## src/rtl/aes_round_sequencer.sv

```systemverilog
// Control sequencer for an iterative AES datapath: steps one 128-bit block through
// the initial AddRoundKey, NUM_ROUNDS-1 full rounds and the final round, then holds done.
module aes_round_sequencer #(
    parameter int NUM_ROUNDS = 10,
    parameter int IDX_W      = 4
) (
    input  logic             clk,
    input  logic             n_rst,
    input  logic             start,
    input  logic             opt_mode,
    input  logic             key_ready,
    input  logic             abort,
    input  logic             out_ready,
    output logic             busy,
    output logic             load_state,
    output logic             addkey_en,
    output logic             round_en,
    output logic             mix_en,
    output logic             inv,
    output logic [IDX_W-1:0] round_idx,
    output logic             done,
    output logic [2:0]       dbg_state
);

    // Handshake: start is accepted only while busy=0; done stays high until out_ready=1
    // is seen in the same cycle, and the block leaves DONE on that edge.
    typedef enum logic [2:0] {
        S_IDLE     = 3'd0,
        S_WAIT_KEY = 3'd1,
        S_LOAD     = 3'd2,
        S_ROUND    = 3'd3,
        S_FINAL    = 3'd4,
        S_DONE     = 3'd5
    } state_t;

    localparam logic [IDX_W-1:0] LAST_IDX = IDX_W'(NUM_ROUNDS);

    state_t           r_state;
    state_t           w_next;
    logic [IDX_W-1:0] r_cnt;
    logic [IDX_W-1:0] w_cnt_next;
    logic             r_inv;
    logic             w_accept;

    always_ff @(posedge clk or negedge n_rst) begin
        if (!n_rst) begin
            r_state <= S_IDLE;
            r_cnt   <= '0;
            r_inv   <= 1'b0;
        end else begin
            r_state <= w_next;
            r_cnt   <= w_cnt_next;
            if (w_accept) begin
                r_inv <= opt_mode;
            end
        end
    end

    always_comb begin
        w_next     = r_state;
        w_cnt_next = r_cnt;
        w_accept   = 1'b0;
        busy       = 1'b1;
        load_state = 1'b0;
        addkey_en  = 1'b0;
        round_en   = 1'b0;
        mix_en     = 1'b0;
        round_idx  = '0;
        done       = 1'b0;

        case (r_state)
            S_IDLE: begin
                busy = 1'b0;
                if (start) begin
                    w_accept = 1'b1;
                    w_next   = key_ready ? S_LOAD : S_WAIT_KEY;
                end
            end
            S_WAIT_KEY: begin
                if (key_ready) begin
                    w_next = S_LOAD;
                end
            end
            S_LOAD: begin
                load_state = 1'b1;
                addkey_en  = 1'b1;
                round_idx  = r_inv ? LAST_IDX : '0;
                w_cnt_next = IDX_W'(1);
                w_next     = S_ROUND;
            end
            S_ROUND: begin
                round_en   = 1'b1;
                mix_en     = 1'b1;
                addkey_en  = 1'b1;
                round_idx  = r_inv ? (LAST_IDX - r_cnt) : r_cnt;
                w_cnt_next = r_cnt + IDX_W'(1);
                if (r_cnt == LAST_IDX - IDX_W'(1)) begin
                    w_next = S_FINAL;
                end
            end
            S_FINAL: begin
                round_en  = 1'b1;
                addkey_en = 1'b1;
                round_idx = r_inv ? '0 : LAST_IDX;
                w_next    = S_DONE;
            end
            S_DONE: begin
                done = 1'b1;
                if (out_ready) begin
                    w_next = S_IDLE;
                end
            end
            default: begin
                w_next = S_IDLE;
            end
        endcase

        // Abort cancels any in-flight block; it never blocks a start seen in IDLE.
        if (abort && (r_state != S_IDLE)) begin
            w_next = S_IDLE;
        end
        if (w_next == S_IDLE) begin
            w_cnt_next = '0;
        end
    end

    assign inv       = r_inv;
    assign dbg_state = r_state;

endmodule

```

## config.mk

```make
export PLATFORM = ihp-sg13g2
export DESIGN_NAME = aes_round_sequencer
export DESIGN_NICKNAME = d
export VERILOG_FILES = /design/src/rtl/aes_round_sequencer.sv
export SDC_FILE = /design/constraint.sdc
export NUM_CORES = 1
export LEC_CHECK = 0
export ABC_AREA = 1
export BUFFER_PORTS_ARGS = -buffer_cell sg13g2_buf_1
export CORE_AREA = 24 24 87 90
export DETAILED_ROUTE_END_ITERATION = 10
export DIE_AREA = 0 0 111 114
export PLACE_DENSITY_LB_ADDON = 0.12
export SKIP_CTS_REPAIR_TIMING = 1
export SYNTH_ARGS = -nofsm -noshare
export SYNTH_HDL_FRONTEND = slang
export SYNTH_SLANG_ARGS = --single-unit
```

## constraint.sdc

```tcl
create_clock -name clk -period 1.06 [get_ports clk]
set_input_delay 0.212 -clock clk [delete_from_list [all_inputs] [get_ports clk]]
set_output_delay 0.212 -clock clk [all_outputs]
set_load 0.01 [all_outputs]
```

; After elaboration in Yosys (flattened, before gate mapping)
; Index checks and enable logic that the tools add are counted.
[word_totals]
ff_bits = 8
in_bits = 7
out_inout_bits = 14
elab_cells = 39
[op_classes]
add_sub_neg = 2
eq_ne = 6
n_mux = 21
n_reduce_logical = 7
[op_table]
columns = operator, count
row1 = one-hot mux 3 bit (6 select lines), 1
row2 = two-way mux 4 bit, 4
row3 = two-way mux 3 bit, 5
row4 = one-hot mux 4 bit (3 select lines), 1
row5 = two-way mux 1 bit, 8
row6 = one-hot mux 4 bit (2 select lines), 1
row7 = "equality test 3 x 2 -> 1 bit, second input constant", 2
row8 = "equality test 3 bit, second input constant", 2
row9 = logical NOT 3 bit, 2
row10 = nonzero test 3 bit, 2
row11 = "adder 4 x 1 -> 4 bit, second input constant", 1
row12 = "equality test 4 bit, second input constant", 1
row13 = "subtractor 4 bit, first input constant", 1
row14 = "equality test 3 x 1 -> 1 bit, second input constant", 1
row15 = OR reduction 3 bit, 1
row16 = two-way mux 2 bit, 1
row17 = OR reduction 2 bit, 1
row18 = logical AND 1 bit, 1

; Depth between registers and ports, before layout
; Gate-level depths: netlist of the first run.
[depth]
ltp_word = 6
ltp_mapped = 11
depth_no_buf = 11

; Worst setup path after synthesis of the first run
; OpenSTA, ideal clock, no wires.
[synth_path]
path_type = flip-flop to flip-flop
startpoint = reg r_state[0], in the netlist dbg_state[0]
endpoint = reg r_cnt[1]
setup_ns = 0.118
t_arrival_ns = 0.841
t_required_ns = 0.942
path_slack_ns = 0.101
stages_incl_launch_ff = 11
path_buffers = 0
period_less_slack_ns = 0.959
path_cell_list = dfrbpq_1 > nand2_2 > nor2_2 > nand2_1 > nand2_2 > nor2_1 > nand2_1 > nand2_2 > nand2_2 > nand3_1 > nand2_1
[synth_between]
elab_chain_len = 5
elab_cells_between_ends = 18
cone_classes = eq/ne (5) / mux (8) / reduce/logical (5)
[synth_lines]
columns = element, line_no
row1 = from (decl), 38  ; state_t r_state;
row2 = from (signal assigned), 51  ; r_state <= w_next;
row3 = "equality test 3 bit, or another cell as far along", 71  ; case (r_state)
row4 = one-hot mux 3 bit (6 select lines) / logical AND 1 bit (equally long branches), "71, 119"
row5 = two-way mux 3 bit, 119  ; if (abort && (r_state != S_IDLE)) begin
row6 = logical NOT 3 bit, 122  ; if (w_next == S_IDLE) begin
row7 = nonzero test 3 bit (no line) / two-way mux 4 bit (equally long branches), -
row8 = to (signal assigned), 52  ; r_cnt <= w_cnt_next;
row9 = to (decl), 40  ; logic [IDX_W-1:0] r_cnt;
; Parallel ways exist; a longest one is shown, timed or not.
; A chain may end at the register's enable or synchronous reset.

; Final worst setup path of the first run
[layout_path]
startpoint = reg r_state[1], in the netlist dbg_state[1]
endpoint = out round_idx[1]
[layout_between]
elab_chain_len = 2
elab_cells_between_ends = 4
cone_classes = eq/ne (3) / mux (1)
[layout_lines]
columns = element, line_no
row1 = equality test 3 bit / equality test 3 x 2 -> 1 bit (equally long branches), 71
row2 = one-hot mux 4 bit (3 select lines) (*), 71
row3 = to (decl), 20  ; output logic [IDX_W-1:0] round_idx,
; Mark *: on every way between the ends. The rest lies on a longest branch, timed or not.

==> results.py, run 1 <==
metrics = {
    "critical_path": {
        "r2r_start": "dbg_state[1]",
        "reg2reg_setup_slack_ns": -0.06,
        "ff2ff_path_depth": 11,
        "cp.required_ns": 0.85,
        "cp_max_fo": 6,
        "cp-start-kind": "flop",
        "endpoint_kind": "primary output",
        "critPathArrivalTime_ns": 0.93,
        "worstReg2RegEnd": "r_cnt[3]",
        "crit_type": "reg -> out",
    },
    "place": {
        "dp_hpwl_mm": 2.08,
        "port_buffers": 20,
        "dpl_worst_slack_ns": 0.0205,
        "dp.cells": 117,
        "place_area_mm2": 0.00129,
        "gp_congestion": 0.495,
    },
    "cts": {
        "path_clk_slew_ns": 0.06,
        "clkSinkCount": 8,
        "clk_latency_ns": 0.16,
        "htree_levels": 1,
        "root_buffer": "buf_2",
        "cts_inserted_buffers": 3,
        "cts_tree": "built",
        "clockBufferDepth": 2,
    },
    "final_layout": {
        "diodes": 0,
        "final_cell_mix": "buf_1 (26), nand2_1 (20), buf_2 (14), nor2_2 (10), inv_1 (9)",
        "nets": 140,
        "fin_cells": 131,
        "final_layout_size_suffix_gt1_share_pct": 34.4,
        "areaGrowthSynthToFinish_pct": 32.1,
        "fin_area_mm2": 0.00146,
        "layout_commonest_cell": "buf_1",
    },
    "synthesis": {
        "syn_nets": 98,
        "synth_cell_types": 16,
        "yosys_warnings": 1,
        "ys_ff_latch": 8,
        "synth.avg_cell_area_um2": 12.1,
        "synth_area_mm2": 0.00110,
        "synth_ff_type": "dfrbpq_1",
        "ys_seq_area_share_pct": 35.6,
        "netlist_instances": 91,
    },
    "flow_run": {
        "drv_cap": 0,
    },
    "min_path": {
        "whs_endpoint": "inv",
        "hp-class": "in -> reg",
        "worstHoldStart": "opt_mode",
        "worstHoldPathCells": 3,
    },
    "power_and_ir_drop": {
        "power_density_mw_per_mm2": 1080,
        "leakage_nw": 148,
        "vdd_drop_max_v": 0.00889,
    },
    "sta": {
        "rsz0062_at_grt": "true",
        "finalCritPeriodShare_pct": 108,
        "drv_fanout": 0,
        "whs_ns": 0.217,
        "hold_violations": 0,
        "fmax_mhz": 874,
        "finalSetupViolCount": 10,
        "slew_headroom_pct": 90.7,
        "finClkSkew_ns": 0.00967,
        "drv_slew": 0,
        "worst_slack_ns": -0.0838,
        "worst_slew_pin_slew_ns": 0.234,
        "period_minus_slack_ns": 1.14,
    },
    "route": {
        "vias": 670,
        "drtIter0Drc": 40,
        "remaining_drc_errors": 0,
        "routedWlPerCell_um": 20.9,
        "drt-metal2-wl_mm": 1.57,
        "finalWirelength_mm": 2.74,
        "first_pass_iters": 4,
        "drt-vias-per-instance": 5.11,
        "drtAntennaViolNets": 0,
        "metal3_length_mm": 1.14,
        "wl_metal4_um": 28,
    },
    "floorplan": {
        "initial_core_util_pct": 29.0,
        "taps": 0,
        "die_y_um": 114,
        "fp.coreArea_mm2": 0.00380,
        "rows": 16,
        "dieArea_mm2": 0.0127,
        "die_w_um": 111,
        "io_pins": 21,
    },
    "global_routing": {
        "grt_pass1_wl_mm": 4.00,
        "grt_pass1_vias": 648,
        "grt_start_max_net_pins": 9,
        "grt_overflow": 0,
        "antenna_found_initial": 0,
        "track_usage_pct": 2.90,
    },
    "run_status": {
        "violations": "setup timing",
        "status": "finished, violations left",
    },
}
-- synthesized netlist by cell type, types with 2 or more instances --
library cell / n / share of area, %
a21oi_1: 5 / 4.1
dfrbpq_1: 8 / 36
inv_1: 10 / 4.9
inv_2: 2 / 1.3
nand2_1: 21 / 14
nand2_2: 7 / 6.9
nand3_1: 8 / 6.6
nor2_1: 11 / 7.2
nor2_2: 7 / 6.9
nor3_1: 2 / 1.6
o21ai_1: 3 / 2.5
xnor2_1: 3 / 4.0
-- kinds of logic (layout without fill, tap and decap cells) --
| logic type | Yosys count | count (layout) | share of synthesized area, % |
|---|---|---|---|
| compound gates | 9 | 9 | 7.91 |
| xor+xnor | 4 | 4 | 5.27 |
| buf+inv | 13 | 53 | 7.25 |
| flops | 8 | 8 | 35.6 |
| simple gates | 57 | 57 | 44.0 |
-- sequential cells by signal, summed over array words and instances (netlist names) --
name	count
r_cnt	4
inv	1
dbg_state	3
-- where the power goes --
group	switching [mW]	total, mW	internal (mW)
clock network	0.0761	0.133	0.0563
logic	0.482	0.815	0.333
registers	0.0763	0.620	0.544
-- layout make-up --
class	count	area (um2)
Inverter	13	81.6
Fill cell	272	2350
Timing Repair Buffer	37	288
Multi-Input combinational cell	70	655
Clock buffer	3	27.2
Sequential cell	8	403
-- per-stage QoR --
| step | utilization (%) | setup TNS, ns | total power [mW] |
|---|---|---|---|
| 4_1_cts | 34.6 | -0.696 | 1.43 |
| 3_5_place_dp | 33.9 | 0 | 1.30 |
| 3_3_place_gp | 33.9 | -0.0112 | 1.30 |
| 2_1_floorplan | - | 0 | 1.04 |
| 5_1_grt | 38.3 | -1.41 | 1.69 |
| 6_report | 38.3 | -0.506 | 1.57 |
-- worst max-delay path, cell delays in order (launching register included) --
cell and delay, ns:
dfrbpq_2 0.24, inv_4 0.04, nor2_2 0.09, nand2_2 0.13, a21oi_2 0.08, o21ai_1 0.06, nand2_1 0.05, buf_2 0.08
-- worst max path at each step --
stage,cells past startpoint,from,end,slack [ns]
6_report,7,dbg_state[1],round_idx[1],-0.08
5_1_grt,11,dbg_state[1],r_cnt[2],-0.17
4_1_cts,6,dbg_state[1],mix_en,-0.14
3_5_place_dp,10,dbg_state[0],r_cnt[3],0.02
3_3_place_gp,9,dbg_state[0],r_cnt[2],-0.006
2_1_floorplan,10,dbg_state[0],r_cnt[1],0.10
-- metal layers --
layer / track usage, % / up-vias / part of all wire, %
Metal5: 0 / - / 0
Metal4: 0 / 0 / 1.0
Metal3: 4.55 / 6 / 42
Metal2: 7.44 / 295 / 57
Metal1: - / 369 / -
No activity file was read; power rests on OpenSTA's default activity.
==> run 2: changes to the inputs <==
Settings changed: ABC_AREA 1 to default.
==> results.py, run 2 <==
metrics = {
    "run_status": {
        "status": "finished, violations left",
        "violations": "setup timing",
    },
    "critical_path": {
        "worst-path-buf-inv": 2,
        "ff2ff_path_depth": 6,
        "crit_chain": "nor2b_2, buf_2, a21oi_2, o21ai_1, buf_2",
        "endpoint_kind": "primary output",
        "worstReg2RegEnd": "r_cnt[1]",
        "critPathArrivalTime_ns": 0.89,
        "crit_type": "reg -> out",
        "reg2reg_setup_slack_ns": 0.07,
        "r2r_start": "dbg_state[1]",
        "cp.required_ns": 0.85,
        "cp_slowest_stage_delay_ns": 0.22,
        "critPathSlowestCell": "dfrbpq_2",
        "critPathTopFamily": "flip-flops",
        "cp-start-kind": "flop",
        "cp_max_fo": 6,
        "crit_top_cell": "buf_2",
    },
    "route": {
        "drtIter0Drc": 47,
        "drtAntennaViolNets": 0,
        "drt-vias-per-instance": 5.32,
        "vias": 681,
        "finalWirelength_mm": 2.82,
        "remaining_drc_errors": 0,
        "routedWlPerCell_um": 22.0,
        "first_pass_iters": 4,
    },
    "floorplan": {
        "io_pins": 21,
        "taps": 0,
        "dieArea_mm2": 0.0127,
        "die_w_um": 111,
        "die_y_um": 114,
        "rows": 16,
        "initial_core_util_pct": 29.1,
        "fp.coreArea_mm2": 0.00380,
    },
    "sta": {
        "fmax_mhz": 911,
        "tns_ns": -0.0709,
        "worst_slew_pin_slew_ns": 0.236,
        "hold_violations": 0,
        "drv_slew": 0,
        "finalSetupViolCount": 3,
        "drv_fanout": 0,
        "whs_ns": 0.238,
        "finalCritPeriodShare_pct": 104,
        "rsz0062_at_grt": "true",
        "slew_headroom_pct": 90.6,
        "period_minus_slack_ns": 1.10,
        "finClkSkew_ns": 0.00697,
        "worst_slack_ns": -0.0376,
    },
    "final_layout": {
        "multi_input_area_um2": 689,
        "fin_cells": 128,
        "largest_register_ffs": 4,
        "final_cell_mix": "buf_1 (34), buf_2 (14), o21ai_1 (7)",
        "final_layout_size_suffix_gt1_share_pct": 29.7,
        "seq_area_um2": 403,
        "diodes": 0,
        "top_register": "r_cnt",
        "fillers": 266,
        "nets": 137,
        "layout_commonest_cell": "buf_1",
        "areaGrowthSynthToFinish_pct": 39.0,
    },
    "flow_run": {
        "drv_cap": 0,
    },
    "cts": {
        "cts_inserted_buffers": 3,
        "path_clk_slew_ns": 0.05,
        "clk_latency_ns": 0.15,
        "htree_levels": 1,
        "clockBufferDepth": 2,
        "clkSinkCount": 8,
        "cts_tree": "built",
        "root_buffer": "buf_2",
    },
    "min_path": {
        "worstHoldPathCells": 2,
        "whs_endpoint": "dbg_state[2]",
        "hp-class": "in -> reg",
        "worstHoldStart": "abort",
    },
    "global_routing": {
        "antenna_found_initial": 0,
        "grt_start_max_net_pins": 9,
        "grt_overflow": 0,
        "grt_pass1_vias": 694,
        "track_usage_pct": 3.16,
        "grt_pass1_wl_mm": 4.28,
    },
    "synthesis": {
        "yosysTopAreaCellShare_pct": 35.4,
        "yosys.area.top_type": "dfrbpq_1",
        "netlist_instances": 82,
        "ys_seq_area_share_pct": 35.4,
        "yosys_warnings": 1,
        "synth_common_cells": "a21oi_1 (11), dfrbpq_1 (8), nor2_1 (7), o21ai_1 (7)",
        "synth.avg_cell_area_um2": 13.5,
        "synth_area_mm2": 0.00111,
        "synth_ff_type": "dfrbpq_1",
        "synth_cell_types": 23,
        "synth_area_leaders": "dfrbpq_1 (35%), a21oi_1 (9.0%), o21ai_1 (5.7%)",
        "synth.most_common_cell": "a21oi_1",
        "ys_ff_latch": 8,
        "syn_nets": 89,
    },
    "power_and_ir_drop": {
        "leakage_nw": 146,
        "vdd_drop_max_v": 0.00589,
        "power_density_mw_per_mm2": 663,
    },
    "place": {
        "dp.cells": 117,
        "dp_hpwl_mm": 2.28,
        "gp_congestion": 0.504,
        "dpl_worst_slack_ns": 0.0485,
        "port_buffers": 20,
    },
}
run 2: cell types whose count changed after synthesis, moves of 5 or more:
cell,before,now
a21oi_1,5,11
nor2_2,7,2
nand2_2,7,0
nand2_1,21,4
inv_1,10,4
run 2: routing by layer:
layer   global-route usage, %  part of all wire, %  wire, um
Metal2                   8.10                   54      1520
Metal3                   4.97                   45      1280
Metal4                      0                 0.71        20
Metal5                      0                    0         0
run 2: report_power, final:
group / total, mW / internal (mW) / switching, mW
Combinational: 0.395 / 0.190 / 0.205
Clock: 0.122 / 0.0560 / 0.0659
Sequential: 0.502 / 0.469 / 0.0334
Total: 1.02 / 0.715 / 0.304
run 2: cell families (layout without fill, tap and decap cells):
group | after synthesis | after routing | synth area share [%]
xor gates and xnor gates | 2 | 2 | 2.62
muxes | 1 | 1 | 1.64
AOI/OAI and AO/OA | 25 | 25 | 22.3
DFF | 8 | 8 | 35.4
buffers and inverters | 8 | 54 | 7.54
and+or+nand+nor | 38 | 38 | 30.5
run 2: layout make-up:
type	count	area share, %
inverter	4	1.65
sequential	8	26.2
clock buffer	3	1.77
multi-input combinational	66	44.8
timing repair buffer	47	25.6
run 2: through the flow:
step	cell area, um2	power, mW	utilization [%]
2_1_floorplan	1110	0.712	-
3_3_place_gp	1330	0.823	35.0
3_5_place_dp	1330	0.821	35.0
4_1_cts	1360	0.943	35.7
5_1_grt	1540	1.08	40.5
6_report	1540	1.02	40.5
run 2: how the worst max path moves through the flow:
stage | from | slack [ns] | end | cells after the start
finish | dbg_state[1] | -0.04 | round_idx[3] | 5
global route | dbg_state[1] | -0.10 | round_idx[3] | 5
CTS | dbg_state[1] | -0.14 | round_idx[3] | 5
detailed placement | dbg_state[1] | 0.05 | round_idx[3] | 5
global placement | dbg_state[0] | 0.02 | r_cnt[1] | 6
floorplan | dbg_state[1] | 0.06 | round_idx[3] | 5
==> run 3: changes to the inputs <==
Settings changed: SKIP_LAST_GASP from default to 1.
==> results.py, run 3 (synthesized netlist as in run 2, its figures left out) <==
metrics = {
    "floorplan": {
        "initial_core_util_pct": 29.1,
        "dieArea_mm2": 0.0127,
        "die_y_um": 114,
        "die_w_um": 111,
        "rows": 16,
        "taps": 0,
        "fp.coreArea_mm2": 0.00380,
        "io_pins": 21,
    },
    "place": {
        "dp_hpwl_mm": 2.28,
        "port_buffers": 20,
        "place_area_mm2": 0.00133,
        "gp_congestion": 0.504,
        "dp.cells": 117,
    },
    "critical_path": {
        "worstReg2RegEnd": "r_cnt[1]",
        "endpoint_kind": "primary output",
        "cp_max_fo": 6,
        "reg2reg_setup_slack_ns": 0.07,
        "cp.required_ns": 0.85,
        "ff2ff_path_depth": 6,
        "cp-start-kind": "flop",
        "crit_top_cell": "buf_2",
        "critPathArrivalTime_ns": 0.89,
        "r2r_start": "dbg_state[1]",
        "cp_slowest_stage_delay_ns": 0.22,
        "crit_chain": "nor2b_2, buf_2, a21oi_2, o21ai_1, buf_2",
        "crit_type": "reg -> out",
        "critPathSlowestCell": "dfrbpq_2",
    },
    "global_routing": {
        "grt_start_max_net_pins": 9,
        "track_usage_pct": 3.16,
        "top_usage_layer": "Metal2",
        "grt_pass1_vias": 694,
        "grt_overflow": 0,
        "use_metal4_pct": 0,
        "grtUsagemetal3_pct": 4.97,
        "grtUsagemetal2_pct": 8.10,
        "grt_pass1_wl_mm": 4.28,
        "antenna_found_initial": 0,
    },
    "cts": {
        "cts_tree": "built",
        "clockBufferDepth": 2,
        "path_clk_slew_ns": 0.05,
        "clk_latency_ns": 0.15,
        "clkSinkCount": 8,
        "cts_inserted_buffers": 3,
        "root_buffer": "buf_2",
        "htree_levels": 1,
    },
    "sta": {
        "period_minus_slack_ns": 1.10,
        "drv_slew": 0,
        "worst_slack_ns": -0.0376,
        "slew_headroom_pct": 90.6,
        "finalSetupViolCount": 3,
        "finalCritPeriodShare_pct": 104,
        "drv_fanout": 0,
        "hold_violations": 0,
        "fmax_mhz": 911,
        "worst_slew_pin_slew_ns": 0.236,
        "finClkSkew_ns": 0.00697,
        "rsz0062_at_grt": "true",
    },
    "flow_run": {
        "drv_cap": 0,
    },
    "final_layout": {
        "largest_register_ffs": 4,
        "postLayoutCoreUtil_pct": 40.4,
        "diodes": 0,
        "top_register": "r_cnt",
        "layout_commonest_cell": "buf_1",
        "nets": 137,
        "areaGrowthSynthToFinish_pct": 38.9,
        "final_layout_size_suffix_gt1_share_pct": 28.9,
        "fin_cells": 128,
        "final_cell_mix": "buf_1 (35), buf_2 (13), o21ai_1 (7)",
        "fin_area_mm2": 0.00154,
    },
    "power_and_ir_drop": {
        "vdd_drop_max_v": 0.00589,
        "leakage_nw": 146,
        "power_density_mw_per_mm2": 662,
    },
    "route": {
        "remaining_drc_errors": 0,
        "first_pass_iters": 4,
        "routedWlPerCell_um": 22.0,
        "finalWirelength_mm": 2.82,
        "vias": 679,
        "drtAntennaViolNets": 0,
        "drt-vias-per-instance": 5.30,
        "drtIter0Drc": 42,
    },
    "run_status": {
        "violations": "setup timing",
        "status": "finished, violations left",
    },
    "min_path": {
        "hp-class": "in -> reg",
        "worstHoldStart": "abort",
        "whs_endpoint": "dbg_state[2]",
        "worstHoldPathCells": 2,
    },
}
## run 3: critical path, delay by kind of cell, from the launching register on
kind | cells | cell delay, ns
AO/OA/AOI/OAI | 2 | 0.15
AND/OR/NAND/NOR | 1 | 0.15
buffers and inverters | 2 | 0.21
flip-flops | 1 | 0.22
## run 3: cell type report
| class | count | area, um2 |
|---|---|---|
| Clock buffer | 3 | 27.2 |
| Fill cell | 265 | 2270 |
| Inverter | 4 | 25.4 |
| Multi-Input combinational cell | 66 | 689 |
| Sequential cell | 8 | 403 |
| Timing Repair Buffer | 47 | 392 |
## run 3: how the worst max path moves through the flow
stage                            start            to  cells past startpoint
after global routing      dbg_state[1]  round_idx[3]                      5
after detailed placement  dbg_state[1]  round_idx[3]                      5
after floorplan           dbg_state[1]  round_idx[3]                      5
after global placement    dbg_state[0]      r_cnt[1]                      6
after CTS                 dbg_state[1]  round_idx[3]                      5
final                     dbg_state[1]  round_idx[3]                      5
## run 3: per-layer routing
metal / wire (um) / vias up
Metal4: 20 / 0
Metal1: - / 384
Metal2: 1520 / 291
Metal5: 0 / -
Metal3: 1270 / 4
## run 3: per-stage QoR
| step | power, mW | hold WS [ns] | setup TNS, ns | setup WS [ns] |
|---|---|---|---|---|
| 2_1_floorplan | 0.712 | 0.281 | 0 | 0.0609 |
| 3_3_place_gp | 0.823 | 0.348 | 0 | 0.0249 |
| 3_5_place_dp | 0.821 | 0.347 | 0 | 0.0485 |
| 4_1_cts | 0.943 | 0.229 | -0.670 | -0.139 |
| 5_1_grt | 1.08 | 0.224 | -0.527 | -0.102 |
| 6_report | 1.02 | 0.238 | -0.0718 | -0.0376 |
## run 3: where the power goes
| part | total (mW) | switching (mW) | internal, mW |
|---|---|---|---|
| logic | 0.394 | 0.205 | 0.189 |
| clock network | 0.122 | 0.0659 | 0.0560 |
| registers | 0.502 | 0.0334 | 0.469 |
